### src/rtl/timer_pkg.sv
// Shared types and constants for the irrigation countdown timer.
// Presets are written as 16-bit BCD MM:SS nibbles, e.g. 16'h0500 = 05:00.
package timer_pkg;

    typedef enum logic [1:0] {
        ST_IDLE = 2'd0,
        ST_RUN  = 2'd1,
        ST_HOLD = 2'd2,
        ST_DONE = 2'd3
    } timer_state_t;

    localparam logic [3:0] SU_MAX = 4'd9;
    localparam logic [2:0] SD_MAX = 3'd5;
    localparam logic [3:0] MU_MAX = 4'd9;
    localparam logic [1:0] MD_MAX = 2'd3;

    localparam logic [15:0] PRESET_SPRINKLER_DEF = 16'h0500;
    localparam logic [15:0] PRESET_DRIP_DEF      = 16'h2000;

    typedef struct packed {
        logic [1:0] md;
        logic [3:0] mu;
        logic [2:0] sd;
        logic [3:0] su;
    } bcd_time_t;

    function automatic logic bcd_is_zero(input bcd_time_t t);
        return (t.md == 2'd0) && (t.mu == 4'd0) && (t.sd == 3'd0) && (t.su == 4'd0);
    endfunction

endpackage

### src/rtl/bcd_down_digit.sv
// One BCD digit of a down-counter: synchronous load, decrement on borrow_i,
// wraps 0 -> MAX and raises borrow_o so the next digit up decrements.
module bcd_down_digit #(
    parameter int unsigned    W   = 4,
    parameter logic [W-1:0]   MAX = W'(9)
) (
    input  logic         clock,
    input  logic         reset_n,
    input  logic         load_i,
    input  logic [W-1:0] load_val_i,
    input  logic         borrow_i,
    output logic [W-1:0] value_o,
    output logic         borrow_o
);

    logic [W-1:0] value_q;
    logic [W-1:0] value_d;

    // An out-of-range preset digit is clamped so the output stays legal BCD.
    always_comb begin
        value_d = value_q;
        if (load_i) begin
            value_d = (load_val_i > MAX) ? MAX : load_val_i;
        end else if (borrow_i) begin
            value_d = (value_q == '0) ? MAX : (value_q - W'(1));
        end
    end

    always_ff @(posedge clock or negedge reset_n) begin
        if (!reset_n) begin
            value_q <= '0;
        end else begin
            value_q <= value_d;
        end
    end

    assign value_o  = value_q;
    assign borrow_o = borrow_i && !load_i && (value_q == '0);

endmodule

### src/rtl/irrigation_countdown_timer.sv
// MM:SS BCD countdown timer with sprinkler/drip presets, pause and expiry pulse.
//   state | meaning
//   IDLE  | after reset, count 00:00, waiting for load
//   RUN   | counting down one second per tick_1hz
//   HOLD  | paused, count frozen
//   DONE  | reached 00:00, held there until the next load
module irrigation_countdown_timer
    import timer_pkg::*;
#(
    parameter logic [15:0] PRESET_SPRINKLER = PRESET_SPRINKLER_DEF,
    parameter logic [15:0] PRESET_DRIP      = PRESET_DRIP_DEF
) (
    input  logic       clock,
    input  logic       reset_n,
    input  logic       load,
    input  logic       tick_1hz,
    input  logic       pause,
    input  logic       splinker_mode_on,
    output logic [1:0] minutes_d,
    output logic [3:0] minutes_u,
    output logic [2:0] seconds_d,
    output logic [3:0] seconds_u,
    output logic       running,
    output logic       expired
);

    localparam bcd_time_t SPR_T = '{md: PRESET_SPRINKLER[13:12], mu: PRESET_SPRINKLER[11:8],
                                    sd: PRESET_SPRINKLER[6:4],   su: PRESET_SPRINKLER[3:0]};
    localparam bcd_time_t DRP_T = '{md: PRESET_DRIP[13:12], mu: PRESET_DRIP[11:8],
                                    sd: PRESET_DRIP[6:4],   su: PRESET_DRIP[3:0]};

    timer_state_t state_q;
    logic         running_q;
    logic         expired_q;

    bcd_time_t    cnt;
    bcd_time_t    preset_sel;
    logic         cnt_zero;
    logic         cnt_one;
    logic         dec_en;
    logic         borrow_su;
    logic         borrow_sd;
    logic         borrow_mu;
    logic         borrow_md;

    assign preset_sel = splinker_mode_on ? SPR_T : DRP_T;
    assign cnt_zero   = bcd_is_zero(cnt);
    assign cnt_one    = (cnt.md == 2'd0) && (cnt.mu == 4'd0) && (cnt.sd == 3'd0) && (cnt.su == 4'd1);

    // The zero guard keeps the chain from ever wrapping below 00:00.
    assign dec_en = (state_q == ST_RUN) && tick_1hz && !pause && !load && !cnt_zero;

    bcd_down_digit #(.W(4), .MAX(SU_MAX)) u_su (
        .clock(clock), .reset_n(reset_n), .load_i(load), .load_val_i(preset_sel.su),
        .borrow_i(dec_en), .value_o(cnt.su), .borrow_o(borrow_su)
    );

    bcd_down_digit #(.W(3), .MAX(SD_MAX)) u_sd (
        .clock(clock), .reset_n(reset_n), .load_i(load), .load_val_i(preset_sel.sd),
        .borrow_i(borrow_su), .value_o(cnt.sd), .borrow_o(borrow_sd)
    );

    bcd_down_digit #(.W(4), .MAX(MU_MAX)) u_mu (
        .clock(clock), .reset_n(reset_n), .load_i(load), .load_val_i(preset_sel.mu),
        .borrow_i(borrow_sd), .value_o(cnt.mu), .borrow_o(borrow_mu)
    );

    bcd_down_digit #(.W(2), .MAX(MD_MAX)) u_md (
        .clock(clock), .reset_n(reset_n), .load_i(load), .load_val_i(preset_sel.md),
        .borrow_i(borrow_mu), .value_o(cnt.md), .borrow_o(borrow_md)
    );

    always_ff @(posedge clock or negedge reset_n) begin
        if (!reset_n) begin
            state_q   <= ST_IDLE;
            running_q <= 1'b0;
            expired_q <= 1'b0;
        end else begin
            expired_q <= 1'b0;
            if (load) begin
                state_q   <= ST_RUN;
                running_q <= 1'b1;
            end else begin
                case (state_q)
                    ST_RUN: begin
                        if (pause) begin
                            state_q   <= ST_HOLD;
                            running_q <= 1'b0;
                        end else if (tick_1hz && (cnt_one || cnt_zero)) begin
                            state_q   <= ST_DONE;
                            running_q <= 1'b0;
                            expired_q <= 1'b1;
                        end
                    end
                    ST_HOLD: begin
                        if (!pause) begin
                            state_q   <= ST_RUN;
                            running_q <= 1'b1;
                        end
                    end
                    ST_IDLE, ST_DONE: begin
                        state_q <= state_q;
                    end
                    default: begin
                        state_q   <= ST_IDLE;
                        running_q <= 1'b0;
                    end
                endcase
            end
        end
    end

    // borrow out of the tens-of-minutes digit is unreachable thanks to the zero guard
    logic unused_borrow;
    assign unused_borrow = borrow_md;

    assign minutes_d = cnt.md;
    assign minutes_u = cnt.mu;
    assign seconds_d = cnt.sd;
    assign seconds_u = cnt.su;
    assign running   = running_q;
    assign expired   = expired_q;

endmodule

### config.mk
export PLATFORM = asap7
export DESIGN_NAME = irrigation_countdown_timer
export DESIGN_NICKNAME = d
export VERILOG_FILES = /design/src/rtl/timer_pkg.sv /design/src/rtl/bcd_down_digit.sv /design/src/rtl/irrigation_countdown_timer.sv
export SDC_FILE = /design/constraint.sdc
export NUM_CORES = 1
export LEC_CHECK = 0
export ABC_AREA = 1
export BUFFER_PORTS_ARGS = -buffer_cell BUFx3_ASAP7_75t_R
export CORE_MARGIN = 1.5
export CORE_UTILIZATION = 45
export CORNER = WC
export CTS_BUF_LIST = BUFx16f_ASAP7_75t_R
export DETAILED_ROUTE_END_ITERATION = 8
export MAX_ROUTING_LAYER = M5
export PLACE_DENSITY = 0.66
export SETUP_SLACK_MARGIN = 50.0
export SKIP_CTS_REPAIR_TIMING = 1
export SLEW_MARGIN = 10
export SYNTH_ARGS = -nofsm -noshare
export SYNTH_HDL_FRONTEND = slang
export SYNTH_SLANG_ARGS = --single-unit
### constraint.sdc
# times in ps, capacitances in fF
create_clock -name clock -period 1240 [get_ports clock]
set_input_delay 186 -clock clock [delete_from_list [all_inputs] [get_ports clock]]
set_output_delay 186 -clock clock [all_outputs]
set_load 0.5 [all_outputs]
### asap7_excerpts/config.mk
# Excerpt of asap7/config.mk
# The design's config.mk overrides what is set with ?=.
export DONT_USE_CELLS          = *x1p*_ASAP7* *xp*_ASAP7*
export DONT_USE_CELLS          += SDF* ICG*
export MIN_ROUTING_LAYER       ?= M2
export MIN_CLK_ROUTING_LAYER   ?= M4
export MAX_ROUTING_LAYER       ?= M7
### asap7_excerpts/tech.lef
# Excerpt of asap7/lef/asap7_tech_1x_201209.lef
LAYER M2
  TYPE ROUTING ;
  DIRECTION HORIZONTAL ;
  WIDTH 0.018 ;
  PITCH 0.045 0.036 ;
END M2
LAYER M3
  TYPE ROUTING ;
  DIRECTION VERTICAL ;
  PITCH 0.036 ;
  WIDTH 0.018 ;
END M3
LAYER M4
  TYPE ROUTING ;
  DIRECTION HORIZONTAL ;
  PITCH 0.048 ;
  WIDTH 0.024 ;
END M4
LAYER M5
  TYPE ROUTING ;
  DIRECTION VERTICAL ;
  PITCH 0.048 ;
  WIDTH 0.024 ;
END M5
LAYER M6
  TYPE ROUTING ;
  DIRECTION HORIZONTAL ;
  PITCH 0.064 ;
  WIDTH 0.032 ;
END M6
LAYER M7
  TYPE ROUTING ;
  DIRECTION VERTICAL ;
  PITCH 0.064 ;
  WIDTH 0.032 ;
  TYPE ROUTING ;
  DIRECTION VERTICAL ;
END M7
# Excerpt of asap7/lef/asap7sc7p5t_28_R_1x_220121a.lef
SITE asap7sc7p5t
  CLASS CORE ;
  SIZE 0.054 BY 0.270 ;
END asap7sc7p5t
### asap7_excerpts/setRC.tcl
# Excerpt of asap7/setRC.tcl
# kohm/um and fF/um, for estimates until the routed wires are extracted.
set_layer_rc -layer M2 -resistance 4.62311E-02 -capacitance 1.84542E-01
set_layer_rc -layer M3 -resistance 3.63251E-02 -capacitance 1.53955E-01
set_layer_rc -layer M4 -resistance 2.03083E-02 -capacitance 1.89434E-01
set_layer_rc -layer M5 -resistance 1.93005E-02 -capacitance 1.71593E-01
set_layer_rc -layer M6 -resistance 1.18619E-02 -capacitance 1.76146E-01
set_layer_rc -layer M7 -resistance 1.25311E-02 -capacitance 1.47030E-01
set_wire_rc -signal -resistance 3.23151E-02 -capacitance 1.73323E-01
set_wire_rc -clock -resistance 5.13971E-02 -capacitance 1.44549E-01
### asap7_excerpts/cells.lib
/* Parts of the Liberty data used for synthesis and timing (excerpt, values as in the source).
   Cells: for some kinds of gate, the type with the most instances after synthesis of run 1. It also
   covers part of the worst setup path after layout of run 1. Some of that path's arcs have their
   delay table, in full. The other tables are samples, cut to their first index points. All files
   have the units and conditions of the first. Other cells, attributes and tables are omitted. */
/* asap7/lib/NLDM/asap7sc7p5t_AO_RVT_SS_nldm_211120.lib.gz */
library (asap7sc7p5t_AO_RVT_SS_nldm_211120) {
  delay_model : table_lookup;
  capacitive_load_unit (1,ff);
  leakage_power_unit : "1pW";
  time_unit : "1ps";
  voltage_unit : "1V";
  input_threshold_pct_fall : 50;
  input_threshold_pct_rise : 50;
  nom_temperature : 100;
  nom_voltage : 0.63;
  output_threshold_pct_fall : 50;
  output_threshold_pct_rise : 50;
  slew_lower_threshold_pct_fall : 10;
  slew_lower_threshold_pct_rise : 10;
  slew_upper_threshold_pct_fall : 90;
  slew_upper_threshold_pct_rise : 90;
  operating_conditions (PVT_0P63V_100C) {
    process : 1;
    temperature : 100;
    voltage : 0.63;
  }
  cell (AOI21x1_ASAP7_75t_R) {
    area : 0.11664;
    leakage_power () {
      value : 1808.77;
    }
    pin (Y) {
      direction : output;
      function : "(!A1 * !B) + (!A2 * !B)";
      max_capacitance : 23.04;
    }
    pin (A1) {
      direction : input;
      capacitance : 1.02945;
    }
    pin (A2) {
      direction : input;
      capacitance : 0.885352;
    }
    pin (B) {
      direction : input;
      capacitance : 1.06635;
    }
  }
}
/* asap7/lib/NLDM/asap7sc7p5t_INVBUF_RVT_SS_nldm_220122.lib.gz */
library (asap7sc7p5t_INVBUF_RVT_SS_nldm_211120) {
  lu_table_template (delay_template_7x7_x1) {
    variable_1 : input_net_transition;
    variable_2 : total_output_net_capacitance;
  }
  cell (BUFx3_ASAP7_75t_R) {
    area : 0.08748;
    pin (Y) {
      direction : output;
      function : "A";
      max_capacitance : 92.16;
      timing () {
        related_pin : "A";
        timing_sense : positive_unate;
        timing_type : combinational;
        cell_rise (delay_template_7x7_x1) {
          index_1 ("5, 10, 20, 40, 80, 160, 320");
          index_2 ("1.44, 2.88, 5.76, 11.52, 23.04, 46.08, 92.16");
          values ( \
            "21.6123, 25.3873, 32.0785, 44.7256, 69.5331, 118.873, 217.384", \
            "23.3848, 27.1437, 33.8478, 46.5008, 71.3093, 120.657, 219.173", \
            "27.1431, 30.8771, 37.5719, 50.2205, 75.0318, 124.384, 222.905", \
            "33.8486, 37.6256, 44.2903, 56.9299, 81.7746, 131.14, 229.669", \
            "43.5504, 47.4832, 54.324, 67.0602, 91.8163, 141.166, 239.709", \
            "57.0291, 61.3566, 68.4197, 81.1013, 105.991, 155.123, 253.688", \
            "75.1665, 80.082, 87.7301, 100.672, 125.284, 174.562, 273.628" \
          );
        }
      }
    }
    pin (A) {
      direction : input;
      capacitance : 0.587707;
    }
  }
  cell (INVx1_ASAP7_75t_R) {
    area : 0.04374;
    leakage_power () {
      value : 707.158;
    }
    pin (Y) {
      direction : output;
      function : "!A";
      max_capacitance : 46.08;
    }
    pin (A) {
      direction : input;
      capacitance : 0.578766;
    }
  }
}
/* asap7/lib/NLDM/asap7sc7p5t_SEQ_RVT_SS_nldm_220123.lib */
library (asap7sc7p5t_SEQ_RVT_SS_nldm_220123) {
  power_lut_template (passive_power_template_7x1) {
    variable_1 : input_transition_time;
  }
  cell (DFFASRHQNx1_ASAP7_75t_R) {
    area : 0.37908;
    leakage_power () {
      value : 4004.39;
    }
    pin (QN) {
      direction : output;
      function : "IQN";
      max_capacitance : 46.08;
    }
    pin (CLK) {
      direction : input;
      capacitance : 0.433982;
      internal_power () {
        when : "(!D * !RESETN * !SETN * !QN)";
        rise_power (passive_power_template_7x1) {
          index_1 ("5, 10");
          values ( \
            "0.212268, 0.210696" \
          );
        }
      }
    }
    pin (D) {
      direction : input;
      capacitance : 0.527811;
    }
    pin (RESETN) {
      direction : input;
      capacitance : 0.704025;
    }
    pin (SETN) {
      direction : input;
      capacitance : 1.02641;
    }
    ff (IQN,IQNN) {
      clear : "!SETN";
      clocked_on : "CLK";
      next_state : "!D";
      preset : "!RESETN";
    }
  }
}
/* asap7/lib/NLDM/asap7sc7p5t_SIMPLE_RVT_SS_nldm_211120.lib.gz */
library (asap7sc7p5t_SIMPLE_RVT_SS_nldm_211120) {
  lu_table_template (delay_template_7x7_x1) {
    variable_1 : input_net_transition;
    variable_2 : total_output_net_capacitance;
  }
  cell (NAND2x1_ASAP7_75t_R) {
    area : 0.08748;
    leakage_power () {
      value : 1019.9;
    }
    pin (Y) {
      direction : output;
      function : "(!A) + (!B)";
      max_capacitance : 46.08;
    }
    pin (A) {
      direction : input;
      capacitance : 0.924899;
    }
    pin (B) {
      direction : input;
      capacitance : 0.924444;
    }
  }
  cell (NAND3x1_ASAP7_75t_R) {
    area : 0.16038;
    pin (Y) {
      direction : output;
      function : "(!A) + (!B) + (!C)";
      max_capacitance : 46.08;
      timing () {
        related_pin : "A";
        timing_sense : negative_unate;
        timing_type : combinational;
        cell_rise (delay_template_7x7_x1) {
          index_1 ("5, 10, 20, 40, 80, 160, 320");
          index_2 ("0.72, 1.44, 2.88, 5.76, 11.52, 23.04, 46.08");
          values ( \
            "14.386, 19.5142, 29.0084, 47.6538, 84.6931, 158.278, 305.634", \
            "15.8649, 20.9056, 30.6953, 49.3426, 86.5955, 160.107, 307.557", \
            "19.3449, 24.2808, 33.9947, 52.8632, 89.8683, 163.606, 310.923", \
            "25.4703, 31.375, 41.0953, 60.2667, 97.364, 171.105, 318.871", \
            "33.9441, 41.9611, 54.8731, 74.7559, 111.279, 185.693, 333.177", \
            "46.1533, 56.7409, 74.4634, 101.657, 142.172, 215.606, 363.222", \
            "64.2031, 78.7458, 102.556, 139.255, 194.451, 277.651, 424.71" \
          );
        }
      }
    }
    pin (A) {
      direction : input;
      capacitance : 1.2053;
    }
    pin (B) {
      direction : input;
      capacitance : 1.17111;
    }
    pin (C) {
      direction : input;
      capacitance : 1.11928;
    }
  }
  cell (OR2x2_ASAP7_75t_R) {
    area : 0.08748;
    pin (Y) {
      direction : output;
      function : "(A) + (B)";
      max_capacitance : 92.16;
      timing () {
        related_pin : "B";
        timing_sense : positive_unate;
        timing_type : combinational;
        cell_fall (delay_template_7x7_x1) {
          index_1 ("5, 10, 20, 40, 80, 160, 320");
          index_2 ("1.44, 2.88, 5.76, 11.52, 23.04, 46.08, 92.16");
          values ( \
            "34.7275, 39.9326, 48.5445, 63.5951, 92.0088, 148.013, 259.644", \
            "35.9717, 41.1937, 49.8034, 64.8681, 93.2879, 149.302, 260.933", \
            "38.7949, 44.0292, 52.6406, 67.7275, 96.1593, 152.161, 263.814", \
            "45.0362, 50.2291, 58.7949, 73.7992, 102.232, 158.231, 269.898", \
            "54.9314, 60.3567, 69.2034, 84.3822, 112.741, 168.696, 280.325", \
            "68.0099, 73.7412, 82.8681, 98.4139, 127.151, 182.829, 294.345", \
            "84.452, 90.7767, 100.509, 116.217, 145.016, 201.208, 313.146" \
          );
        }
      }
    }
    pin (A) {
      direction : input;
      capacitance : 0.473034;
    }
    pin (B) {
      direction : input;
      capacitance : 0.486821;
    }
  }
}
## The excerpt's cells in the synthesized netlist of run 1

Cells by type:

| cell type | number | area of all instances (µm²) |
|---|---|---|
| INVx1 | 24 | 1.050 |
| NAND2x1 | 19 | 1.662 |
| DFFASRHQNx1 | 17 | 6.444 |
| AOI21x1 | 11 | 1.283 |
| NAND3x1 | 6 | 0.962 |
| OR2x2 | 1 | 0.087 |
| types not in the excerpt (21) | 60 | 7.348 |
| total | 138 | 18.837 |

## Cell delays on the worst setup path of the routed design of run 1

With extracted wires. A load is pins plus wire; the timer also models wire resistance, so a delay can differ from the table's value at that load.

- Path kind: input -> register
- Arrival at the input port: 186.0 ps

Arc by arc:

| cell type | pins | edges | wire delay to the input (ps) | slew at the input (ps) | fanout | load capacitance (fF) | arc delay (ps) |
|---|---|---|---|---|---|---|---|
| BUFx3 | A->Y | rise->rise | 0.0 | 0.2 | 9 | 13.37 | 45.5 |
| INVx8 | A->Y | rise->fall | 2.2 | 73.5 | 16 | 15.31 | 33.4 |
| NAND3x1 | B->Y | fall->rise | 1.8 | 39.7 | 1 | 1.38 | 34.5 |
| NOR3x1 | A->Y | rise->fall | 0.1 | 49.8 | 2 | 2.27 | 35.2 |
| NAND3x1 | A->Y | fall->rise | 0.2 | 37.7 | 6 | 5.65 | 58.4 |
| NAND2x1 | B->Y | rise->fall | 0.5 | 100.9 | 2 | 1.51 | 32.2 |
| OR2x2 | B->Y | fall->fall | 0.1 | 38.0 | 1 | 1.96 | 46.2 |
| NAND2x2 | B->Y | fall->rise | 0.1 | 21.5 | 1 | 0.60 | 15.3 |

- Arrival: 491.7 ps
- Required time: 1256.7 ps
- Slack: 765.0 ps

==> flow_summary.yaml, run 1 <==
die:
  die_h_um: 9.47
  die_x_um: 9.47
  start_util_pct: 47.2
  rows: 23
  die_area_sq_um: 89.7
  core_sq_um: 39.9
  top_level_ports: 21
clock_network:
  insertion_delay_ps: 50
  cts-root-buf: "BUFx16f"
  cts_buffers: 3
  h-tree-depth: 1
  ctsLongestPathBuffers: 2
  clk_pin_slew_ps: 13
  clock-sinks: 17
  cts_tree: "done"
grt:
  overflow: 0
  grt_first_pass_wirelength_um: 532
  grt_max_degree: 18
  gr-usage-all-layers_pct: 6.11
  grt_pass1_vias: 1199
logic_synthesis:
  syn_area_sq_um: 18.8
  avgSynthCellArea_sq_um: 0.137
  synth_cell_types: 27
  synthTopCellsByCount: "INVx1, NAND2x1, DFFASRHQNx1, AOI21x1"
  synth_seq_cells: 17
  async_reset_ff_share_pct: 100
  synth_top_area_share_pct: 34.2
  ys.flop_type: "DFFASRHQNx1"
  yosysMostFrequentCell: "INVx1"
  yosysTopAreaCell: "DFFASRHQNx1"
  postSynthCellCount: 138
  yosysWarnings: 1
  ys_top_cells_by_area: "DFFASRHQNx1, NAND2x1, AOI21x1"
  ys_seq_area_share_pct: 34.2
critical_path:
  crit_buf_inv: 2
  crit_path_top_delay_cell: "NAND3x1"
  crit_family: "simple AND/OR/NAND/NOR gates"
  arrival_ps: 492
  crit_path_end_kind: "flip-flop"
  critPathMaxFanout: 16
  path_depth: 8
  crit_required_ps: 1257
  criticalPathCategory: "in -> reg"
  worst_path_most_repeated_cell: "NAND3x1"
  worstSetupStartpointType: "input pin"
  slowest_delay_ps: 58
  cp_cell_sequence: "BUFx3 -> INVx8 -> NAND3x1 -> NOR3x1 -> NAND3x1 -> NAND2x1 -> OR2x2 -> NAND2x2"
  ff2ff_path_depth: 8
power_and_ir_drop:
  power_frac_seq_pct: 26.1
  leakage_uw: 0.251
  swShare_pct: 37.7
  ir_drop_mv: 1.14
  pwr-share-clk_pct: 29.2
  intPower_uw: 39.0
  p_comb_share_pct: 44.7
  switchingPower_uw: 23.7
  p_per_area_nw_per_um2: 2700
worst_hold_path:
  hp-class: "reg -> reg"
  holdPathStages: 1
timing:
  period_share_pct: 38.3
  worst_pin_slew_ps: 101
  hold_violations: 0
  fin_skew_ps: 2.26
  period_minus_slack_ps: 475
  clock.fmax_mhz: 2110
  slew_headroom_pct: 68.5
  slew_violations: 0
  tns_ps: 0
  rsz0062_at_grt: "no"
  setup_viol_count_final: 0
finish:
  fin_nets: 183
  diodes: 0
  drive_gt1_share_pct: 32.4
  final_cell_count_no_fill: 222
  syn_to_final_growth_pct: 24.0
  n_fill_cell: 209
route:
  routed_via_density: 5.58
  drt_iter0_markers: 16
  wl_um: 317
  vias: 1239
  drc: 0
  drtAntennaViolNets: 0
  drtPass1Iterations: 2
  route.detailed.wl_per_inst_um: 1.43
placed_design:
  gp_congestion: 0.529
  post-dp-hpwl_um: 259
  placed_cells: 218
  place.port_buffers: 20
outcome:
  outcome: "completed"
job:
  maxCapViolations: 0
## per-layer routing
layer	global-route usage [%]	wire length [um]
M2	9.81	124
M3	9.03	155
M4	1.52	18
M5	2.62	18
M6	-	0
M7	-	0
## kinds of logic (layout without fill, tap and decap cells)
kind of cell	after synthesis	in the layout	synth area share [%]
compound gates	32	32	18.7
simple gates	57	57	35.6
other cells	1	17	0.232
xor+xnor	3	3	2.55
flops	17	17	34.2
buf+inv	28	50	8.67
## placed cells by master, fill, tap and decap left out, drive strengths merged, types with 6 or more instances in the layout
master and count:
NAND3 7, AND2 6, AOI21 11, INV 27, NOR2 7, TIEHI 17
NAND2 26, DFFASRHQN 17, BUF 23, AO21 8
## state kept, by name (all words and copies together), names as in the netlist
name,flops
u_mu.value_o,4
u_su.value_o,4
u_sd.value_o,3
state_q,2
u_md.value_o,2
expired,1
running,1
## path summary, 6_finish.rpt
path                       slack, ps                     endpoint                   startpoint
max                              765  u_sd.value_o[1]$_DFFE_PN0P_                         load
min                               93  u_su.value_o[2]$_DFFE_PN0P_  u_su.value_o[2]$_DFFE_PN0P_
max reg2reg                      796  u_su.value_o[1]$_DFFE_PN0P_  u_sd.value_o[0]$_DFFE_PN0P_
min reg2reg                       93  u_su.value_o[2]$_DFFE_PN0P_  u_su.value_o[2]$_DFFE_PN0P_
max in group asynchronous       1078       state_q[0]$_DFFE_PN0P_                      reset_n
min in group asynchronous        142  u_su.value_o[0]$_DFFE_PN0P_                      reset_n
## power groups by stage
stage / clock network [uW] / registers (uW) / logic [uW]
floorplan: 0 / 16.2 / 23.1
global placement: 0 / 16.6 / 28.1
detailed placement: 0 / 16.6 / 28.4
CTS: 18.6 / 16.5 / 28.5
global route: 19.2 / 16.7 / 29.8
finish: 18.4 / 16.4 / 28.2
## layout make-up
| class | instances | area [sq um] | share of cell area (%) |
|---|---|---|---|
| clock inverter | 1 | 0.0583 | 0.250 |
| tie | 17 | 0.744 | 3.18 |
| sequential | 17 | 6.44 | 27.6 |
| multi-input combinational | 92 | 10.7 | 45.9 |
| tap | 46 | 1.34 | 5.74 |
| clock buffer | 3 | 0.962 | 4.12 |
| inverter | 26 | 1.34 | 5.74 |
| timing repair buffer | 20 | 1.75 | 7.49 |
## stage by stage
step           power (uW)  area [sq um]  util (%)  hold slack (ps)  worst slack (ps)
6_report             63.0          23.4      58.5             93.3               765
5_1_grt              65.7          23.4      58.5             96.6               749
4_1_cts              63.6          23.4      58.5             93.1               763
3_5_place_dp         45.0          22.3      56.0             93.0               710
3_3_place_gp         44.7          22.3      56.0             92.0               719
2_1_floorplan        39.3          19.5         -             88.2               771
No activity file was read; power rests on OpenSTA's default activity.
==> run 2, diff against run 1 <==
clock period = 453 ps   (was 1240 ps; I/O delays follow)
==> flow_summary.yaml, run 2 (same netlist as run 1, synthesis figures left out) <==
timing:
  clock.fmax_mhz: 2460
  slew_violations: 0
  slew_headroom_pct: 62.2
  period_minus_slack_ps: 406
  period_share_pct: 89.7
  setup_viol_count_final: 0
  hold_violations: 0
  rsz0062_at_grt: "yes"
  fin_hold_ws_ps: 22.8
  worst_pin_slew_ps: 121
  tns_ps: 0
  fin_skew_ps: 2.23
grt:
  grt_max_degree: 18
  grt_pass1_vias: 1241
  grt_first_pass_wirelength_um: 549
  gr-usage-all-layers_pct: 6.26
  overflow: 0
power_and_ir_drop:
  switchingPower_uw: 72.5
  leakage_uw: 0.288
  pwr-share-clk_pct: 26.9
  p_comb_share_pct: 50.8
  power_frac_seq_pct: 22.3
  swShare_pct: 38.1
  intPower_uw: 117
  ir_drop_mv: 2.78
  p_per_area_nw_per_um2: 7410
clock_network:
  cts-root-buf: "BUFx16f"
  insertion_delay_ps: 50
  clk_pin_slew_ps: 15
  clock-sinks: 17
  cts_buffers: 3
  h-tree-depth: 1
  cts_tree: "done"
  ctsLongestPathBuffers: 2
placed_design:
  post-dp-hpwl_um: 263
  gp_congestion: 0.558
  placed_cells: 225
  place.port_buffers: 20
finish:
  most-common-layout-cells: "INVx1, BUFx3, BUFx2"
  final_common_cell: "INVx1"
  drive_gt1_share_pct: 43.5
  diodes: 0
  fin_nets: 207
  syn_to_final_growth_pct: 36.2
  final_cell_count_no_fill: 246
  n_fill_cell: 203
die:
  die_h_um: 9.47
  die_area_sq_um: 89.7
  rows: 23
  core_sq_um: 39.9
  top_level_ports: 21
  die_x_um: 9.47
  start_util_pct: 47.2
route:
  route.detailed.wl_per_inst_um: 1.44
  wl_m3_um: 172
  vias: 1389
  route.m4.wl_um: 27
  drt_iter0_markers: 24
  drc: 0
  wl_um: 354
  routed_via_density: 5.65
  drtPass1Iterations: 3
  routedLengthm2_um: 144
  drtAntennaViolNets: 0
  top_layer_used: "M5"
critical_path:
  slowest_delay_ps: 105
  arrival_ps: 425
  critPathMaxFanout: 4
  cp_cell_sequence: "NAND2x1 -> NOR2x2 -> NAND2x2 -> NOR2x2 -> AO21x2 -> NAND2x2 -> NAND2x2 -> NAND2x2"
  criticalPathCategory: "reg -> reg"
  crit_path_top_delay_cell: "DFFASRHQNx1"
  worstSetupStartpointType: "flip-flop"
  crit_path_end_kind: "flip-flop"
  crit_required_ps: 471
  worst_path_most_repeated_cell: "NAND2x2"
job:
  maxCapViolations: 0
worst_hold_path:
  hp-class: "in -> async"
outcome:
  outcome: "completed"
[run 2: final timing paths]
| check | to | slack (ps) | startpoint | cells past startpoint |
|---|---|---|---|---|
| worst max-delay path | u_su.value_o[1]$_DFFE_PN0P_ | 47 | u_mu.value_o[2]$_DFFE_PN0P_ | 8 |
| worst min-delay path | running$_DFFE_PN0P_ | 23 | reset_n | 1 |
| worst max register to register | u_su.value_o[1]$_DFFE_PN0P_ | 47 | u_mu.value_o[2]$_DFFE_PN0P_ | 8 |
| worst min register to register | u_mu.value_o[3]$_DFFE_PN0P_ | 91 | u_mu.value_o[3]$_DFFE_PN0P_ | 1 |
| max in group asynchronous | u_mu.value_o[1]$_DFFE_PN0P_ | 409 | reset_n | 1 |
| min in group clock | state_q[0]$_DFFE_PN0P_ | 37 | pause | 2 |
[run 2: critical path, delay by kind of cell, from the launching register on]
kind,cells,cell delay (ps)
AOI/OAI and AO/OA,1,53
DFF,1,105
and+or+nand+nor,7,213
[run 2: area by class of cell]
class / instances / area (sq um) / area share [%]
clock buffer: 3 / 0.962 / 3.75
clock inverter: 1 / 0.0583 / 0.227
inverter: 26 / 1.36 / 5.28
multi-input combinational: 92 / 11.2 / 43.5
sequential: 17 / 6.44 / 25.1
tap: 46 / 1.34 / 5.23
tie: 17 / 0.744 / 2.90
timing repair buffer: 44 / 3.60 / 14.0
[run 2: power groups by stage]
stage	clock, uW	combinational, uW	sequential, uW
2_1_floorplan	0	63.0	44.3
3_5_place_dp	0	82.7	43.0
6_report	51.1	96.6	42.4
4_1_cts	51.9	83.1	42.6
3_3_place_gp	0	82.2	42.7
5_1_grt	53.2	101	42.9
[run 2: through the flow]
stage          setup WS, ps  power [uW]  instance area, sq um  util (%)
2_1_floorplan          39.2         107                  19.5         -
3_3_place_gp           35.6         125                  22.8      57.3
3_5_place_dp           26.6         126                  22.8      57.3
4_1_cts                24.4         178                  23.9      59.8
5_1_grt                31.8         197                  25.7      64.3
6_report               46.7         190                  25.7      64.3
[run 2: routing by layer]
layer	GRT usage, %	vias to the layer above
M1	-	540
M2	11.0	759
M3	9.21	75
M4	1.47	15
M5	1.67	0
M6	-	0
M7	-	-
==> run 3, diff against run 2 <==
ABC_AREA = not set   (was 1)
CORE_MARGIN = 1   (was 1.5)
CTS_CLUSTER_SIZE = 8   (was not set)
==> flow_summary.yaml, run 3 <==
outcome:
  outcome: "completed"
critical_path:
  arrival_ps: 401
  ff2ff_path_depth: 4
  r2r-start: "u_su.value_o[2]$_DFFE_PN0P_"
  crit_family: "simple AND/OR/NAND/NOR gates"
  crit_required_ps: 471
  slowest_delay_ps: 105
  rrSetupSlack_ps: 71
  criticalPathCategory: "reg -> reg"
  crit_buf_inv: 0
  cp_cell_sequence: "AND4x1 -> AND5x2 -> AND3x1 -> OA21x2"
  worstSetupStartpointType: "flip-flop"
  reg2reg_to: "u_md.value_o[0]$_DFFE_PN0P_"
  crit_path_top_delay_cell: "DFFASRHQNx1"
  critPathMaxFanout: 7
  crit_path_end_kind: "flip-flop"
timing:
  rsz0062_at_grt: "no"
  hold_violations: 0
  clock.fmax_mhz: 2620
  slew_headroom_pct: 69.2
  setup_viol_count_final: 0
  tns_ps: 0
  period_minus_slack_ps: 382
  fin_skew_ps: 1.72
  period_share_pct: 84.4
  slew_violations: 0
  worst_pin_slew_ps: 98.6
die:
  die_x_um: 8.01
  rows: 21
  top_level_ports: 21
  die_area_sq_um: 64.1
  start_util_pct: 48.2
  die_h_um: 8.01
  core_sq_um: 33.7
placed_design:
  place_area_sq_um: 19.5
  gp_congestion: 0.514
  placed_cells: 192
  post-dp-hpwl_um: 240
  place.port_buffers: 20
finish:
  fin_nets: 161
  drive_gt1_share_pct: 35.1
  final_area_sq_um: 20.6
  syn_to_final_growth_pct: 27.1
  final_cell_count_no_fill: 196
  most-common-layout-cells: "INVx1, BUFx3, DFFASRHQNx1, TIEHIx1"
  diodes: 0
route:
  routed_via_density: 6.08
  route.detailed.wl_per_inst_um: 1.56
  vias: 1192
  drtPass1Iterations: 3
  drt_iter0_markers: 23
  drtAntennaViolNets: 0
  drc: 0
  wl_um: 306
power_and_ir_drop:
  intPower_uw: 71.3
  power_frac_seq_pct: 27.3
  swShare_pct: 27.9
  p_comb_share_pct: 22.4
  leakage_uw: 0.236
  pwr-share-clk_pct: 50.4
  switchingPower_uw: 27.7
  p_per_area_nw_per_um2: 4810
  power_uw: 99.3
  ir_drop_mv: 1.94
grt:
  grt_pass1_vias: 1130
  grt_max_degree: 18
  grt_first_pass_wirelength_um: 509
  gr-usage-all-layers_pct: 8.01
  overflow: 0
logic_synthesis:
  syn_area_sq_um: 16.2
  yosysMostFrequentCell: "INVx1"
  synth_cell_types: 33
  synthTopCellsByCount: "INVx1, DFFASRHQNx1, AND3x1, AO21x1, NAND2x1"
  yosysTopAreaCell: "DFFASRHQNx1"
  synth_seq_cells: 17
  ys.flop_type: "DFFASRHQNx1"
  synth_top_area_share_pct: 39.7
  ys_top_cells_by_area: "DFFASRHQNx1, INVx1, AO31x2"
  yosysWarnings: 1
  postSynthCellCount: 116
  ys_seq_area_share_pct: 39.7
  avgSynthCellArea_sq_um: 0.140
  async_reset_ff_share_pct: 100
clock_network:
  ctsLongestPathBuffers: 2
  clock-sinks: 17
  h-tree-depth: 1
  cts_buffers: 3
  cts_tree: "done"
  clk_pin_slew_ps: 14
  insertion_delay_ps: 50
  cts-root-buf: "BUFx16f"
job:
  maxCapViolations: 0
worst_hold_path:
  hp-class: "in -> async"
==> run 3: cell types whose count changed in the layout (fill, tap and decap cells not counted), moves of 4 or more <==
cell,before,now
BUFx2,21,6
NAND2x1,16,6
AOI21x1,11,4
AND4x1,0,4
NAND2x2,10,0
NAND3x1,4,0
==> run 3: layout make-up <==
| type | count | area [sq um] |
|---|---|---|
| Clock buffer | 3 | 0.962 |
| Clock inverter | 1 | 0.0437 |
| Fill cell | 190 | 13.0 |
| Inverter | 20 | 0.904 |
| Multi-Input combinational cell | 70 | 8.12 |
| Sequential cell | 17 | 6.44 |
| Tap cell | 42 | 1.22 |
| Tie cell | 17 | 0.744 |
| Timing Repair Buffer | 26 | 2.19 |
==> run 3: routing by layer <==
metal	wire length, um	track usage [%]	part of all wire [%]
M2	130	14.1	42
M3	151	12.1	49
M4	12	1.32	3.9
M5	12	2.37	3.9
M6	0	-	0
M7	0	-	0
==> run 3: through the flow <==
step / setup slack (ps) / utilization, % / hold slack [ps]
after global placement: 65.8 / 57.9 / 78.3
after global routing: 60.2 / 61.3 / 23.8
after CTS: 64.5 / 60.9 / 24.2
after floorplan: 77.9 / - / 39.7
final: 70.7 / 61.3 / 23.6
after detailed placement: 65.8 / 57.9 / 79.0
==> run 3: power groups by stage <==
stage | clock network (uW) | registers, uW | logic [uW]
after global routing | 52.0 | 27.2 | 23.4
after global placement | 0 | 27.4 | 21.6
final | 50.0 | 27.1 | 22.2
after detailed placement | 0 | 27.4 | 21.7
after floorplan | 0 | 27.4 | 16.4
after CTS | 50.7 | 27.1 | 21.8
==> run 3: kinds of logic (layout without fill, tap and decap cells) <==
logic type	Yosys count	after routing	share of synthesized area, %
buf+inv	28	50	10.8
fa+ha+maj	1	1	0.809
simple gates	40	40	25.2
compound gates	29	29	23.3
flops	17	17	39.7
other cells	1	17	0.270
==> run 3: how the worst max path moves through the flow <==
stage                                      from  depth (start not counted)                           to  slack (ps)
floorplan           u_su.value_o[0]$_DFFE_PN0P_                          5  u_mu.value_o[3]$_DFFE_PN0P_          78
global placement    u_mu.value_o[1]$_DFFE_PN0P_                          4  u_mu.value_o[2]$_DFFE_PN0P_          66
detailed placement  u_mu.value_o[1]$_DFFE_PN0P_                          4  u_mu.value_o[2]$_DFFE_PN0P_          66
CTS                 u_mu.value_o[1]$_DFFE_PN0P_                          4  u_mu.value_o[2]$_DFFE_PN0P_          64
global route        u_su.value_o[2]$_DFFE_PN0P_                          4  u_md.value_o[0]$_DFFE_PN0P_          60
finish              u_su.value_o[2]$_DFFE_PN0P_                          4  u_md.value_o[0]$_DFFE_PN0P_          71
